===== config.mk =====
export PLATFORM = asap7
export DESIGN_NAME = button_debounce_flat
export DESIGN_NICKNAME = d
export VERILOG_FILES = /design/src/rtl/button_debounce_pkg.sv /design/src/rtl/button_debounce_if.sv /design/src/rtl/button_debounce_chan.sv /design/src/rtl/button_debounce.sv /design/src/flat_wrapper.sv
export SDC_FILE = /design/constraint.sdc
export NUM_CORES = 1
export LEC_CHECK = 0
export ABC_AREA = 1
export BUFFER_PORTS_ARGS = -buffer_cell BUFx2_ASAP7_75t_R
export CAP_MARGIN = 20
export CORE_ASPECT_RATIO = 1.1
export CORE_MARGIN = 2
export CORE_UTILIZATION = 48
export CORNER = TC
export CTS_BUF_LIST = BUFx4_ASAP7_75t_R
export CTS_CLUSTER_SIZE = 28
export DETAILED_ROUTE_END_ITERATION = 8
export GPL_ROUTABILITY_DRIVEN = 0
export GPL_TIMING_DRIVEN = 0
export PLACE_DENSITY = 0.71
export SLEW_MARGIN = 0
export SYNTH_ARGS = -nofsm -noshare
export SYNTH_HDL_FRONTEND = slang
export SYNTH_SLANG_ARGS = --single-unit

===== constraint.sdc =====
# times in ps, capacitances in fF
create_clock -name clk -period 330 [get_ports clk]
set_input_delay 16.5 -clock clk [delete_from_list [all_inputs] [get_ports clk]]
set_output_delay 16.5 -clock clk [all_outputs]
set_load 1 [all_outputs]

===== src/rtl/button_debounce_pkg.sv =====
// Shared constants, per-channel event bundle and pin polarity helper for button_debounce.
// Latency: n/a (declarations only).
// Backpressure: n/a.
package button_pkg;

  localparam int DB_CNT_W   = 8;
  localparam int HOLD_CNT_W = 16;

  // Everything one debounced channel reports in a given cycle.
  typedef struct packed {
    logic level;
    logic press;
    logic rel;
    logic long_ev;
  } btn_evt_t;

  // Idle (not pressed) pin level for a given polarity.
  function automatic logic released_val(input bit active_low);
    return active_low ? 1'b1 : 1'b0;
  endfunction

endpackage


===== src/rtl/button_debounce_if.sv =====
// Bundles raw button pins with their debounced levels and event pulses.
// Latency: n/a (wiring only).
// Backpressure: none; every output is a level or a one-cycle pulse.
interface button_debounce_if #(
  parameter int N_BTN = 2
);
  logic [N_BTN-1:0] i_BTN;
  logic [N_BTN-1:0] o_BTN_LEVEL;
  logic [N_BTN-1:0] o_PRESS;
  logic [N_BTN-1:0] o_RELEASE;
  logic [N_BTN-1:0] o_LONG;
  logic             o_TICK;

  // Board / test side: drives pins, observes events.
  modport master (
    output i_BTN,
    input  o_BTN_LEVEL, o_PRESS, o_RELEASE, o_LONG, o_TICK
  );

  // Debouncer side.
  modport slave (
    input  i_BTN,
    output o_BTN_LEVEL, o_PRESS, o_RELEASE, o_LONG, o_TICK
  );
endinterface


===== src/rtl/button_debounce_chan.sv =====
// One button channel: 2-FF synchronizer, tick-counted debounce, press/release pulses, optional hold counter (LONG_PRESS_EN).
// Latency: pulse 2+(DB_TICKS-1)*tick_period+1 .. 2+DB_TICKS*tick_period cycles after a raw edge.
// Backpressure: none; pulses are one cycle wide and never stall.
module debounce_chan
  import button_pkg::*;
#(
  parameter int DB_TICKS   = 16,
  parameter int LONG_TICKS = 1000,
  parameter bit ACTIVE_LOW = 1'b1
) (
  input  logic     clk,
  input  logic     reset,
  input  logic     tick_i,
  input  logic     pin_i,
  output btn_evt_t evt_o
);

  localparam logic                PIN_IDLE = released_val(ACTIVE_LOW);
  localparam logic [DB_CNT_W-1:0] DB_LAST  = DB_CNT_W'(DB_TICKS - 1);

  logic                sync1_q, sync2_q, sync_val;
  logic [DB_CNT_W-1:0] cnt_q, cnt_d;
  logic                level_q, level_d;
  logic                press_q, press_d;
  logic                rel_q, rel_d;
  logic                long_w;

  // Two-flop synchronizer; resets to the idle pin level so reset never looks like a press.
  always_ff @(posedge clk) begin
    if (reset) begin
      sync1_q <= PIN_IDLE;
      sync2_q <= PIN_IDLE;
    end else begin
      sync1_q <= pin_i;
      sync2_q <= sync1_q;
    end
  end

  // Internal logic is active-high regardless of pin polarity.
  assign sync_val = sync2_q ^ ACTIVE_LOW;

  // Debounce: count consecutive mismatching ticks; any match wipes the count.
  always_comb begin
    cnt_d   = '0;
    level_d = level_q;
    press_d = 1'b0;
    rel_d   = 1'b0;
    if (sync_val != level_q) begin
      cnt_d = cnt_q;
      if (tick_i) begin
        if (cnt_q == DB_LAST) begin
          cnt_d   = '0;
          level_d = sync_val;
          press_d = sync_val;
          rel_d   = ~sync_val;
        end else begin
          cnt_d = cnt_q + DB_CNT_W'(1);
        end
      end
    end
  end

  // Debounce state and event pulses share one edge so level and pulse line up.
  always_ff @(posedge clk) begin
    if (reset) begin
      cnt_q   <= '0;
      level_q <= 1'b0;
      press_q <= 1'b0;
      rel_q   <= 1'b0;
    end else begin
      cnt_q   <= cnt_d;
      level_q <= level_d;
      press_q <= press_d;
      rel_q   <= rel_d;
    end
  end

`ifdef LONG_PRESS_EN
  localparam logic [HOLD_CNT_W-1:0] HOLD_MAX = HOLD_CNT_W'(LONG_TICKS);

  logic [HOLD_CNT_W-1:0] hold_q, hold_d;
  logic                  long_q, long_d;

  // Hold counter: ticks while pressed, saturates so the long event fires once per hold.
  always_comb begin
    hold_d = hold_q;
    long_d = 1'b0;
    if (!level_q) begin
      hold_d = '0;
    end else if (tick_i && (hold_q != HOLD_MAX)) begin
      hold_d = hold_q + HOLD_CNT_W'(1);
      long_d = (hold_q == HOLD_MAX - HOLD_CNT_W'(1));
    end
  end

  // Hold counter and long-press pulse registers.
  always_ff @(posedge clk) begin
    if (reset) begin
      hold_q <= '0;
      long_q <= 1'b0;
    end else begin
      hold_q <= hold_d;
      long_q <= long_d;
    end
  end

  assign long_w = long_q;
`else
  logic unused_long_ticks;
  assign unused_long_ticks = ^HOLD_CNT_W'(LONG_TICKS);
  assign long_w = 1'b0;
`endif

  assign evt_o = '{level: level_q, press: press_q, rel: rel_q, long_ev: long_w};

endmodule


===== src/rtl/button_debounce.sv =====
// Debounces N_BTN raw pushbuttons off one shared prescaler tick; long-press events when LONG_PRESS_EN is defined.
// Latency: 2-FF sync plus DB_TICKS debounce ticks (each 2^PRESCALE_W cycles) from raw edge to pulse.
// Backpressure: none; outputs are levels and one-cycle pulses.
module button_debounce
  import button_pkg::*;
#(
  parameter int N_BTN      = 2,
  parameter int PRESCALE_W = 10,
  parameter int DB_TICKS   = 16,
  parameter int LONG_TICKS = 1000,
  parameter bit ACTIVE_LOW = 1'b1
) (
  input  logic               clk,
  input  logic               reset,
  button_debounce_if.slave   btn_if
);

  logic [PRESCALE_W-1:0] presc_q, presc_d;
  logic                  tick_w;
  btn_evt_t              evt [N_BTN];
  logic [N_BTN-1:0]      level_w, press_w, rel_w, long_w;

  assign presc_d = presc_q + PRESCALE_W'(1);

  // Free-running prescaler; wraps naturally.
  always_ff @(posedge clk) begin
    if (reset) presc_q <= '0;
    else       presc_q <= presc_d;
  end

  assign tick_w = &presc_q;

  for (genvar g = 0; g < N_BTN; g++) begin : g_chan
    debounce_chan #(
      .DB_TICKS  (DB_TICKS),
      .LONG_TICKS(LONG_TICKS),
      .ACTIVE_LOW(ACTIVE_LOW)
    ) u_chan (
      .clk   (clk),
      .reset (reset),
      .tick_i(tick_w),
      .pin_i (btn_if.i_BTN[g]),
      .evt_o (evt[g])
    );
    assign level_w[g] = evt[g].level;
    assign press_w[g] = evt[g].press;
    assign rel_w[g]   = evt[g].rel;
    assign long_w[g]  = evt[g].long_ev;
  end

  assign btn_if.o_BTN_LEVEL = level_w;
  assign btn_if.o_PRESS     = press_w;
  assign btn_if.o_RELEASE   = rel_w;
  assign btn_if.o_LONG      = long_w;
  assign btn_if.o_TICK      = tick_w;

endmodule

===== src/flat_wrapper.sv =====
// flat-port wrapper written by rule: the top's interface ports become plain ports
module button_debounce_flat import button_pkg::*;
#(
  parameter int N_BTN      = 2,
  parameter int PRESCALE_W = 10,
  parameter int DB_TICKS   = 16,
  parameter int LONG_TICKS = 1000,
  parameter bit ACTIVE_LOW = 1'b1
)
  (clk, reset, btn_if_i_BTN, btn_if_o_BTN_LEVEL, btn_if_o_PRESS, btn_if_o_RELEASE, btn_if_o_LONG, btn_if_o_TICK);
  button_debounce_if #(.N_BTN(N_BTN)) btn_if_i ();
  input  logic clk;
  input  logic reset;
  input wire logic [$bits(btn_if_i.i_BTN)-1:0] btn_if_i_BTN;
  output wire logic [$bits(btn_if_i.o_BTN_LEVEL)-1:0] btn_if_o_BTN_LEVEL;
  output wire logic [$bits(btn_if_i.o_PRESS)-1:0] btn_if_o_PRESS;
  output wire logic [$bits(btn_if_i.o_RELEASE)-1:0] btn_if_o_RELEASE;
  output wire logic [$bits(btn_if_i.o_LONG)-1:0] btn_if_o_LONG;
  output wire logic [$bits(btn_if_i.o_TICK)-1:0] btn_if_o_TICK;
  assign btn_if_i.i_BTN = btn_if_i_BTN;
  assign btn_if_o_BTN_LEVEL = btn_if_i.o_BTN_LEVEL;
  assign btn_if_o_PRESS = btn_if_i.o_PRESS;
  assign btn_if_o_RELEASE = btn_if_i.o_RELEASE;
  assign btn_if_o_LONG = btn_if_i.o_LONG;
  assign btn_if_o_TICK = btn_if_i.o_TICK;
  button_debounce #(.N_BTN(N_BTN), .PRESCALE_W(PRESCALE_W), .DB_TICKS(DB_TICKS), .LONG_TICKS(LONG_TICKS), .ACTIVE_LOW(ACTIVE_LOW)) u_core (.clk(clk), .reset(reset), .btn_if(btn_if_i));
endmodule

# Word level (Yosys, flattened, before mapping)
# Cells that the tools add are included.
[totals]
reg_bits = 36
inputBits = 4
output_inout_bits = 9
wordCells = 36
[classes]
n_addsub = 3
n_eq_ne = 4
n_mux = 2
bitwise = 7
reduce_logical = 7
[ops]
columns = ["operator", "count"]
rows = [
  ["$reduce_and 12->1", 2],
  ["$add 8x1->8 const B", 2],
  ["$eq 8x4->1 const B", 2],
  ["$mux 8", 2],
  ["$add 10x1->10 const B", 1],
  ["$reduce_and 10->1", 1],
  ["$reduce_or 4->1", 2],
  ["$not 1->1", 7],
  ["$reduce_or 2->1", 2],
  ["$ne 1x1->1", 2],
]

# Logic depth before layout (Yosys ltp)
# Gate-level depths: netlist of run 1.
[logic_depth]
ltp_word = 4
ltp_mapped = 7
depth_no_buf = 7

# Modules after synthesis
# Synthesis of run 1 repeated with hierarchy kept, for this count alone.
[hier_totals]
hier_cells = 189
area_unflattened_um2 = 25.136
[by_module_without_submodules]
columns = ["module", "instances", "cells_each", "area_per_inst_um2"]
rows = [
  ["debounce_chan", 2, 68, 9.054],
  ["button_debounce", 1, 53, 7.028],
]

# Least setup slack after synthesis of run 1
# Ideal clock, no wire load.
[synth_timing]
kind = "reg-to-reg"
start = "reg u_core.presc_q[0]"
end = "reg u_core.g_chan[0].u_chan.cnt_q[5]"
t_arrival_ps = 212.0
path_slack_ps = 97.8
path_stages_with_launch = 7
path_buffers = 1
period_less_slack_ps = 232.2
path_cell_list = "DFFHQNx1 -> NOR2x2 -> NAND2x2 -> NOR3x2 -> BUFx12f -> NAND2x1 -> AND3x2"
[synth_between]
elab_chain_len = 1
[synth_rtl]
columns = ["element", "line_no", "rtl"]
rows = [
  ["start: declaration", "button_debounce.sv:18", "logic [PRESCALE_W-1:0] presc_q, presc_d;"],
  ["start signal: assignment", "button_debounce.sv:28", "else presc_q <= presc_d;"],
  ["$reduce_and 10->1", "button_debounce.sv:31", "assign tick_w = &presc_q;"],
  ["via btn_if_o_TICK", "flat_wrapper.sv:19", "output wire logic [$bits(btn_if_i.o_TICK)-1:0] btn_if_o_TICK;"],
  ["end signal: assignment", "button_debounce_chan.sv:71", "cnt_q <= cnt_d;"],
  ["end: declaration", "button_debounce_chan.sv:22", "logic [DB_CNT_W-1:0] cnt_q, cnt_d;"],
]
# The timed path passes the listed nets, and every way through them passes these cells.
# A chain may end at the register's enable or synchronous reset.

# Worst setup path after layout of run 1
[layout_timing]
start = "reg u_core.presc_q[0]"
end = "out btn_if_o_TICK"
[layout_between]
elab_chain_len = 1
[layout_rtl]
columns = ["element", "line_no"]
rows = [
  ["$reduce_and 10->1", "button_debounce.sv:31"],
  ["end: declaration", "flat_wrapper.sv:19"],
]
# No other way between the ends.

==> results of run 1 <==
-- power groups by stage --
stage                     Sequential, uW  Clock [uW]  Combinational (uW)
after floorplan                      137           0                6.34
after global placement               137           0                7.65
after detailed placement             137           0                7.72
after CTS                            132        80.9                9.14
after global routing                 132        85.1                9.76
final                                132        79.6                9.16
-- final timing paths --
kind | start | endpoint | cells after the start
setup reg to reg | u_core.presc_q[0]$_SDFF_PP0_ | u_core.g_chan[0].u_chan.cnt_q[4]$_SDFFE_PP0P_ | 6
hold reg to reg | u_core.g_chan[0].u_chan.sync1_q$_SDFF_PP1_ | u_core.g_chan[0].u_chan.sync2_q$_SDFF_PP1_ | 1
hold / removal | reset | u_core.presc_q[8]$_SDFF_PP0_ | 4
setup / recovery | u_core.presc_q[0]$_SDFF_PP0_ | btn_if_o_TICK | 5
-- cell families after synthesis --
group / count (synthesis)
buf+inv: 41
other cells: 1
flops: 36
compound gates: 34
simple gates: 84
-- state kept, by name, indices dropped and copies added (netlist names) --
name and flops:
u_core.g_chan.u_chan.press_q 2, u_core.g_chan.u_chan.sync1_q 2, u_core.g_chan.u_chan.sync2_q 2, u_core.g_chan.u_chan.level_q 2, u_core.presc_q 10, u_core.g_chan.u_chan.rel_q 2
u_core.g_chan.u_chan.cnt_q 16
-- layout make-up --
cell class / instances / share of cell area [%]
inverter: 30 / 4.664
tap: 54 / 5.416
timing repair buffer: 17 / 4.263
multi-input combinational: 118 / 43.18
buffer: 11 / 3.410
tie: 2 / 0.3009
sequential: 36 / 36.11
clock inverter: 1 / 0.2006
clock buffer: 7 / 2.457
-- per-stage QoR --
| step | setup slack [ps] | util, % | cells | hold slack [ps] | cell area (um2) |
|---|---|---|---|---|---|
| final | 49.34 | 58.15 | 276 | 7.034 | 29.07 |
| after global routing | 37.43 | 58.15 | 276 | 8.986 | 29.07 |
| after CTS | 47.95 | 58.15 | 276 | 7.582 | 29.07 |
| after detailed placement | 82.71 | 55.58 | 261 | 43.04 | 27.79 |
| after global placement | 84.21 | 55.58 | 261 | 43.20 | 27.79 |
| after floorplan | 97.78 | - | 197 | 25.47 | 25.49 |
-- synth_stat cells --
master / n / share of area, %
AND2x2: 4 / 1.4
AND3x1: 16 / 5.5
AND3x2: 1 / 0.40
AND4x1: 2 / 0.80
AND4x2: 1 / 0.46
AO21x1: 9 / 3.1
AOI21x1: 8 / 3.7
BUFx12f: 1 / 1.0
BUFx2: 10 / 2.9
DFFHQNx1: 36 / 41
INVx1: 27 / 4.6
INVx2: 3 / 0.69
NAND2x1: 18 / 6.2
NAND2x2: 4 / 2.3
NAND3x1: 2 / 1.3
NAND3x2: 1 / 1.1
NOR2x1: 17 / 5.8
NOR2x2: 5 / 2.9
NOR3x1: 5 / 3.2
NOR3x2: 1 / 1.1
OA21x2: 5 / 2.0
OAI21x1: 11 / 5.0
OAI22x1: 1 / 0.57
OR2x2: 4 / 1.4
OR2x4: 1 / 0.46
OR3x1: 2 / 0.69
TIELOx1: 1 / 0.17
-- worst min-delay path, delay by kind of cell --
family / cells / cell delay [ps]
compound gates: 2 / 25
buf+inv: 2 / 35
-- metal layers --
| metal | wire (um) | vias up | share of wire (%) | track usage (%) |
|---|---|---|---|---|
| M7 | 0 | - | 0 | 0 |
| M6 | 0 | 0 | 0 | 0 |
| M5 | 12 | 0 | 3.2 | 1.223 |
| M4 | 15 | 12 | 4.0 | 1.519 |
| M3 | 193 | 37 | 52 | 8.184 |
| M2 | 151 | 808 | 41 | 7.787 |
| M1 | - | 660 | - | - |
-- repair_timing --
action                     in CTS  in global routing
hold endpoints to repair        3                  0
setup endpoints to repair       0                  0
hold buffers                    7                  0
==> impl_metrics.tcl, run 1 <==
set metrics [dict create \
    r2r_slack_ps 83 \
    viasPerCell 5.496 \
    cts_tree "done" \
    std_cell_rows 27 \
    p_per_area_nw_per_um2 7581 \
    post_cts_resized 0 \
    p_total_uw 220.4 \
    pwr-share-clk_pct 36.1 \
    p_sw_uw 47.43 \
    yosysWarnings 1 \
    synth-simple-area-share_pct 34.96 \
    fp.coreArea_um2 49.99 \
    finalSetupViolCount 0 \
    fin_skew_ps 3.027 \
    grt_first_pass_wirelength_um 664 \
    dieWidth_um 10.94 \
    layout_common_cells "DFFHQNx1, INVx1, BUFx2, NAND2x1, NOR2x1" \
    dr.pass1.iters 2 \
    crit_path_end_kind "primary output" \
    grt_pass1_vias 1525 \
    cp_max_fo 10 \
    drt-total-wl_um 372 \
    cap_violations 0 \
    cp-start-kind "flop" \
    slew_headroom_pct 81.06 \
    critPathBufInv 2 \
    slowest_delay_ps 71 \
    cp.required_ps 314 \
    arrival_ps 264 \
    syn-instance-count 196 \
    cts_made_buffers 5 \
    ios 13 \
    layout.nets 225 \
    die_h_um 11.64 \
    synth_comb_area_leader "simple AND/OR/NAND/NOR gates" \
    crit_path_cell_trace "NOR2x2 -> NAND2x2 -> NOR3x2 -> BUFx12f -> BUFx2" \
    wire_per_inst_um 1.348 \
    area_growth_pct 14.27 \
    synth_adder_area_share_pct 0 \
    antenna_left 0 \
    drive_above_1_share_pct 29.73 \
    internal_power_uw 172.9 \
    worst_setup_hold_path_clk_slew_ps 21 \
    nFillCells 261 \
    drt_iter0_drc 18 \
    ys_ff_latch 36 \
    rsz0062_at_grt "false" \
    grt_max_degree 11 \
    worstHoldPathType "in -> reg" \
    groute.usage.overall_pct 3.875 \
    cp_slowest_cell "DFFHQNx1" \
    clock.fmax_mhz 3563 \
    period_minus_slack_ps 280.7 \
    ys_seq_area_share_pct 41.26 \
    htreeDepth 2 \
    synth-xor-area-share_pct 0 \
    port_buffers 10 \
    slew_viol_final 0 \
    cpLargestDelayFamily "simple AND/OR/NAND/NOR gates" \
    synth-compound-area-share_pct 14.38 \
    multi_input_area_um2 12.55 \
    pwr-share-comb_pct 4.2 \
    overflow 0 \
    fin_crit_sh_pct 85.05 \
    syn-cell-area_um2 25.44 \
    p_leak_uw 0.02444 \
    post_synth_num_cell_types 27 \
    ir_drop_v 0.001927 \
    initial_core_util_pct 50.89 \
    p_sw_share_pct 21.52 \
    cts_root_buf "BUFx4" \
    clock_path_buffers 2 \
    dp_hpwl_um 290.6 \
    layout_commonest_cell "DFFHQNx1" \
    num_antenna_cells 0 \
    via_count 1517 \
    status "completed" \
    clkSinkCount 36 \
    dieArea_um2 127.3 \
    tns_ps 0 \
    synth_area_per_cell_um2 0.1298 \
    clkLatencyLatePin_ps 55 \
    drc 0 \
    postCtsSetupBuffers 0 \
    worstMarginPinSlew_ps 60.62 \
    finalHoldViolCount 0 \
    seqPwrFrac_pct 59.7 \
    path_class "reg -> out" \
    seq_area_um2 10.50 \
]
No activity file was read; power rests on OpenSTA's default activity.
==> inputs of run 2 (changes only) <==
- CORE_MARGIN: 2 -> 0.5
- CTS_BUF_LIST: BUFx4_ASAP7_75t_R -> BUFx4_ASAP7_75t_R BUFx8_ASAP7_75t_R
==> impl_metrics.tcl, run 2 (synthesis results as in run 1) <==
set metrics [dict create \
    status "completed" \
    clock.fmax_mhz 3581 \
    finalHoldViolCount 0 \
    htreeDepth 2 \
    wire_per_inst_um 1.187 \
    area_growth_pct 14.61 \
    fin_skew_ps 3.343 \
    layout_common_cells "DFFHQNx1, INVx1, BUFx2, NAND2x1, NOR2x1" \
    grt_first_pass_wirelength_um 575 \
    worst_setup_hold_path_clk_slew_ps 22 \
    slew_viol_final 0 \
    path_class "reg -> out" \
    finalSetupViolCount 0 \
    gr-usage-m2_pct 15.65 \
    overflow 0 \
    worstHoldPathType "in -> reg" \
    clock_path_buffers 2 \
    dr.pass1.iters 2 \
    fp.coreArea_um2 51.85 \
    cts_tree "done" \
    use_m4_pct 2.367 \
    cp.required_ps 314 \
    fin_crit_sh_pct 84.62 \
    largest_register_ffs 16 \
    clkSinkCount 36 \
    period_minus_slack_ps 279.3 \
    final_cells 278 \
    slew_headroom_pct 80.16 \
    cp-start-kind "flop" \
    arrival_ps 263 \
    busiest_layer "M2" \
    dieArea_um2 68.57 \
    drive_above_1_share_pct 29.73 \
    antenna_left 0 \
    worstMarginPinSlew_ps 63.48 \
    rsz0062_at_grt "false" \
    std_cell_rows 28 \
    cp_max_fo 10 \
    drt-total-wl_um 330 \
    ir_drop_v 0.001411 \
    hold_buffers 7 \
    largest-register "u_core.g_chan.u_chan.cnt_q" \
    dp_hpwl_um 249.8 \
    layout_commonest_cell "DFFHQNx1" \
    drc 0 \
    layout.nets 225 \
    grt_max_degree 12 \
    clkLatencyLatePin_ps 55 \
    cap_violations 0 \
    p_per_area_nw_per_um2 7630 \
    num_antenna_cells 0 \
    post_cts_resized 0 \
    crit_path_end_kind "primary output" \
    via_count 1529 \
    tns_ps 0 \
    groute.usage.overall_pct 6.793 \
    ios 13 \
    dieWidth_um 7.941 \
    initial_core_util_pct 49.07 \
    die_h_um 8.635 \
    port_buffers 10 \
    grt_pass1_vias 1401 \
    cts_made_buffers 5 \
    viasPerCell 5.500 \
    p_leak_uw 0.02449 \
    drt_iter0_drc 15 \
    reg_top3 "u_core.g_chan.u_chan.cnt_q (16), u_core.presc_q (10)" \
    dp_cells 263 \
    postCtsSetupBuffers 0 \
    cts_root_buf "BUFx4" \
    m3_usage_pct 12.71 \
]
==> run 2: changes by cell type in the layout (fill, tap and decap cells not counted) <==
cell and delta:
BUFx4 -2, BUFx8 +1, INVx2 +1
==> run 2: layout make-up <==
class	count	area [um2]
plain buffers	11	0.9914
clock buffers	6	0.6853
clock inverters	2	0.1166
fillers	287	22.69
inverters	30	1.356
multi-input cells	118	12.55
flip-flops and latches	36	10.50
well taps	56	1.633
tie cells	2	0.08748
repair buffers	17	1.239
==> run 2: routing by layer <==
metal  routed length, um  vias to the layer above
M1                     -                      660
M2                   144                      819
M3                   161                       35
M4                    14                       15
M5                     9                        0
M6                     0                        0
M7                     0                        -
==> run 2: worst max-delay path: stages, from the launching register on <==
cell and delay [ps]:
DFFHQNx1 72, NOR2x2 26, NAND2x2 28, NOR3x2 29
BUFx12f 29, BUFx2 21
==> run 2: power by group <==
| part | internal [uW] | total, uW | leakage [uW] | switching (uW) |
|---|---|---|---|---|
| clock | 39.0 | 81.8 | 0.000938 | 42.8 |
| sequential | 130 | 131 | 0.00790 | 1.81 |
| combinational | 4.34 | 9.13 | 0.0157 | 4.78 |
==> run 2: final timing paths <==
check | start | to | slack, ps | cells past startpoint
max | u_core.presc_q[0]$_SDFF_PP0_ | btn_if_o_TICK | 51 | 5
min | reset | u_core.presc_q[8]$_SDFF_PP0_ | 8 | 4
max reg2reg | u_core.presc_q[0]$_SDFF_PP0_ | u_core.g_chan[1].u_chan.level_q$_SDFFE_PP0P_ | 84 | 6
min reg2reg | u_core.g_chan[1].u_chan.sync1_q$_SDFF_PP1_ | u_core.g_chan[1].u_chan.sync2_q$_SDFF_PP1_ | 45 | 1
==> run 2: through the flow <==
step / hold WS (ps) / area, um2 / utilization [%] / worst slack, ps / total power (uW)
floorplan: 25.47 / 25.49 / - / 97.78 / 143.1
global placement: 42.75 / 27.85 / 53.71 / 83.36 / 144.6
detailed placement: 42.91 / 27.85 / 53.71 / 82.60 / 144.7
CTS: 6.956 / 29.16 / 56.24 / 49.01 / 223.8
global route: 8.183 / 29.16 / 56.24 / 39.69 / 227.8
finish: 7.621 / 29.16 / 56.24 / 50.75 / 222.5
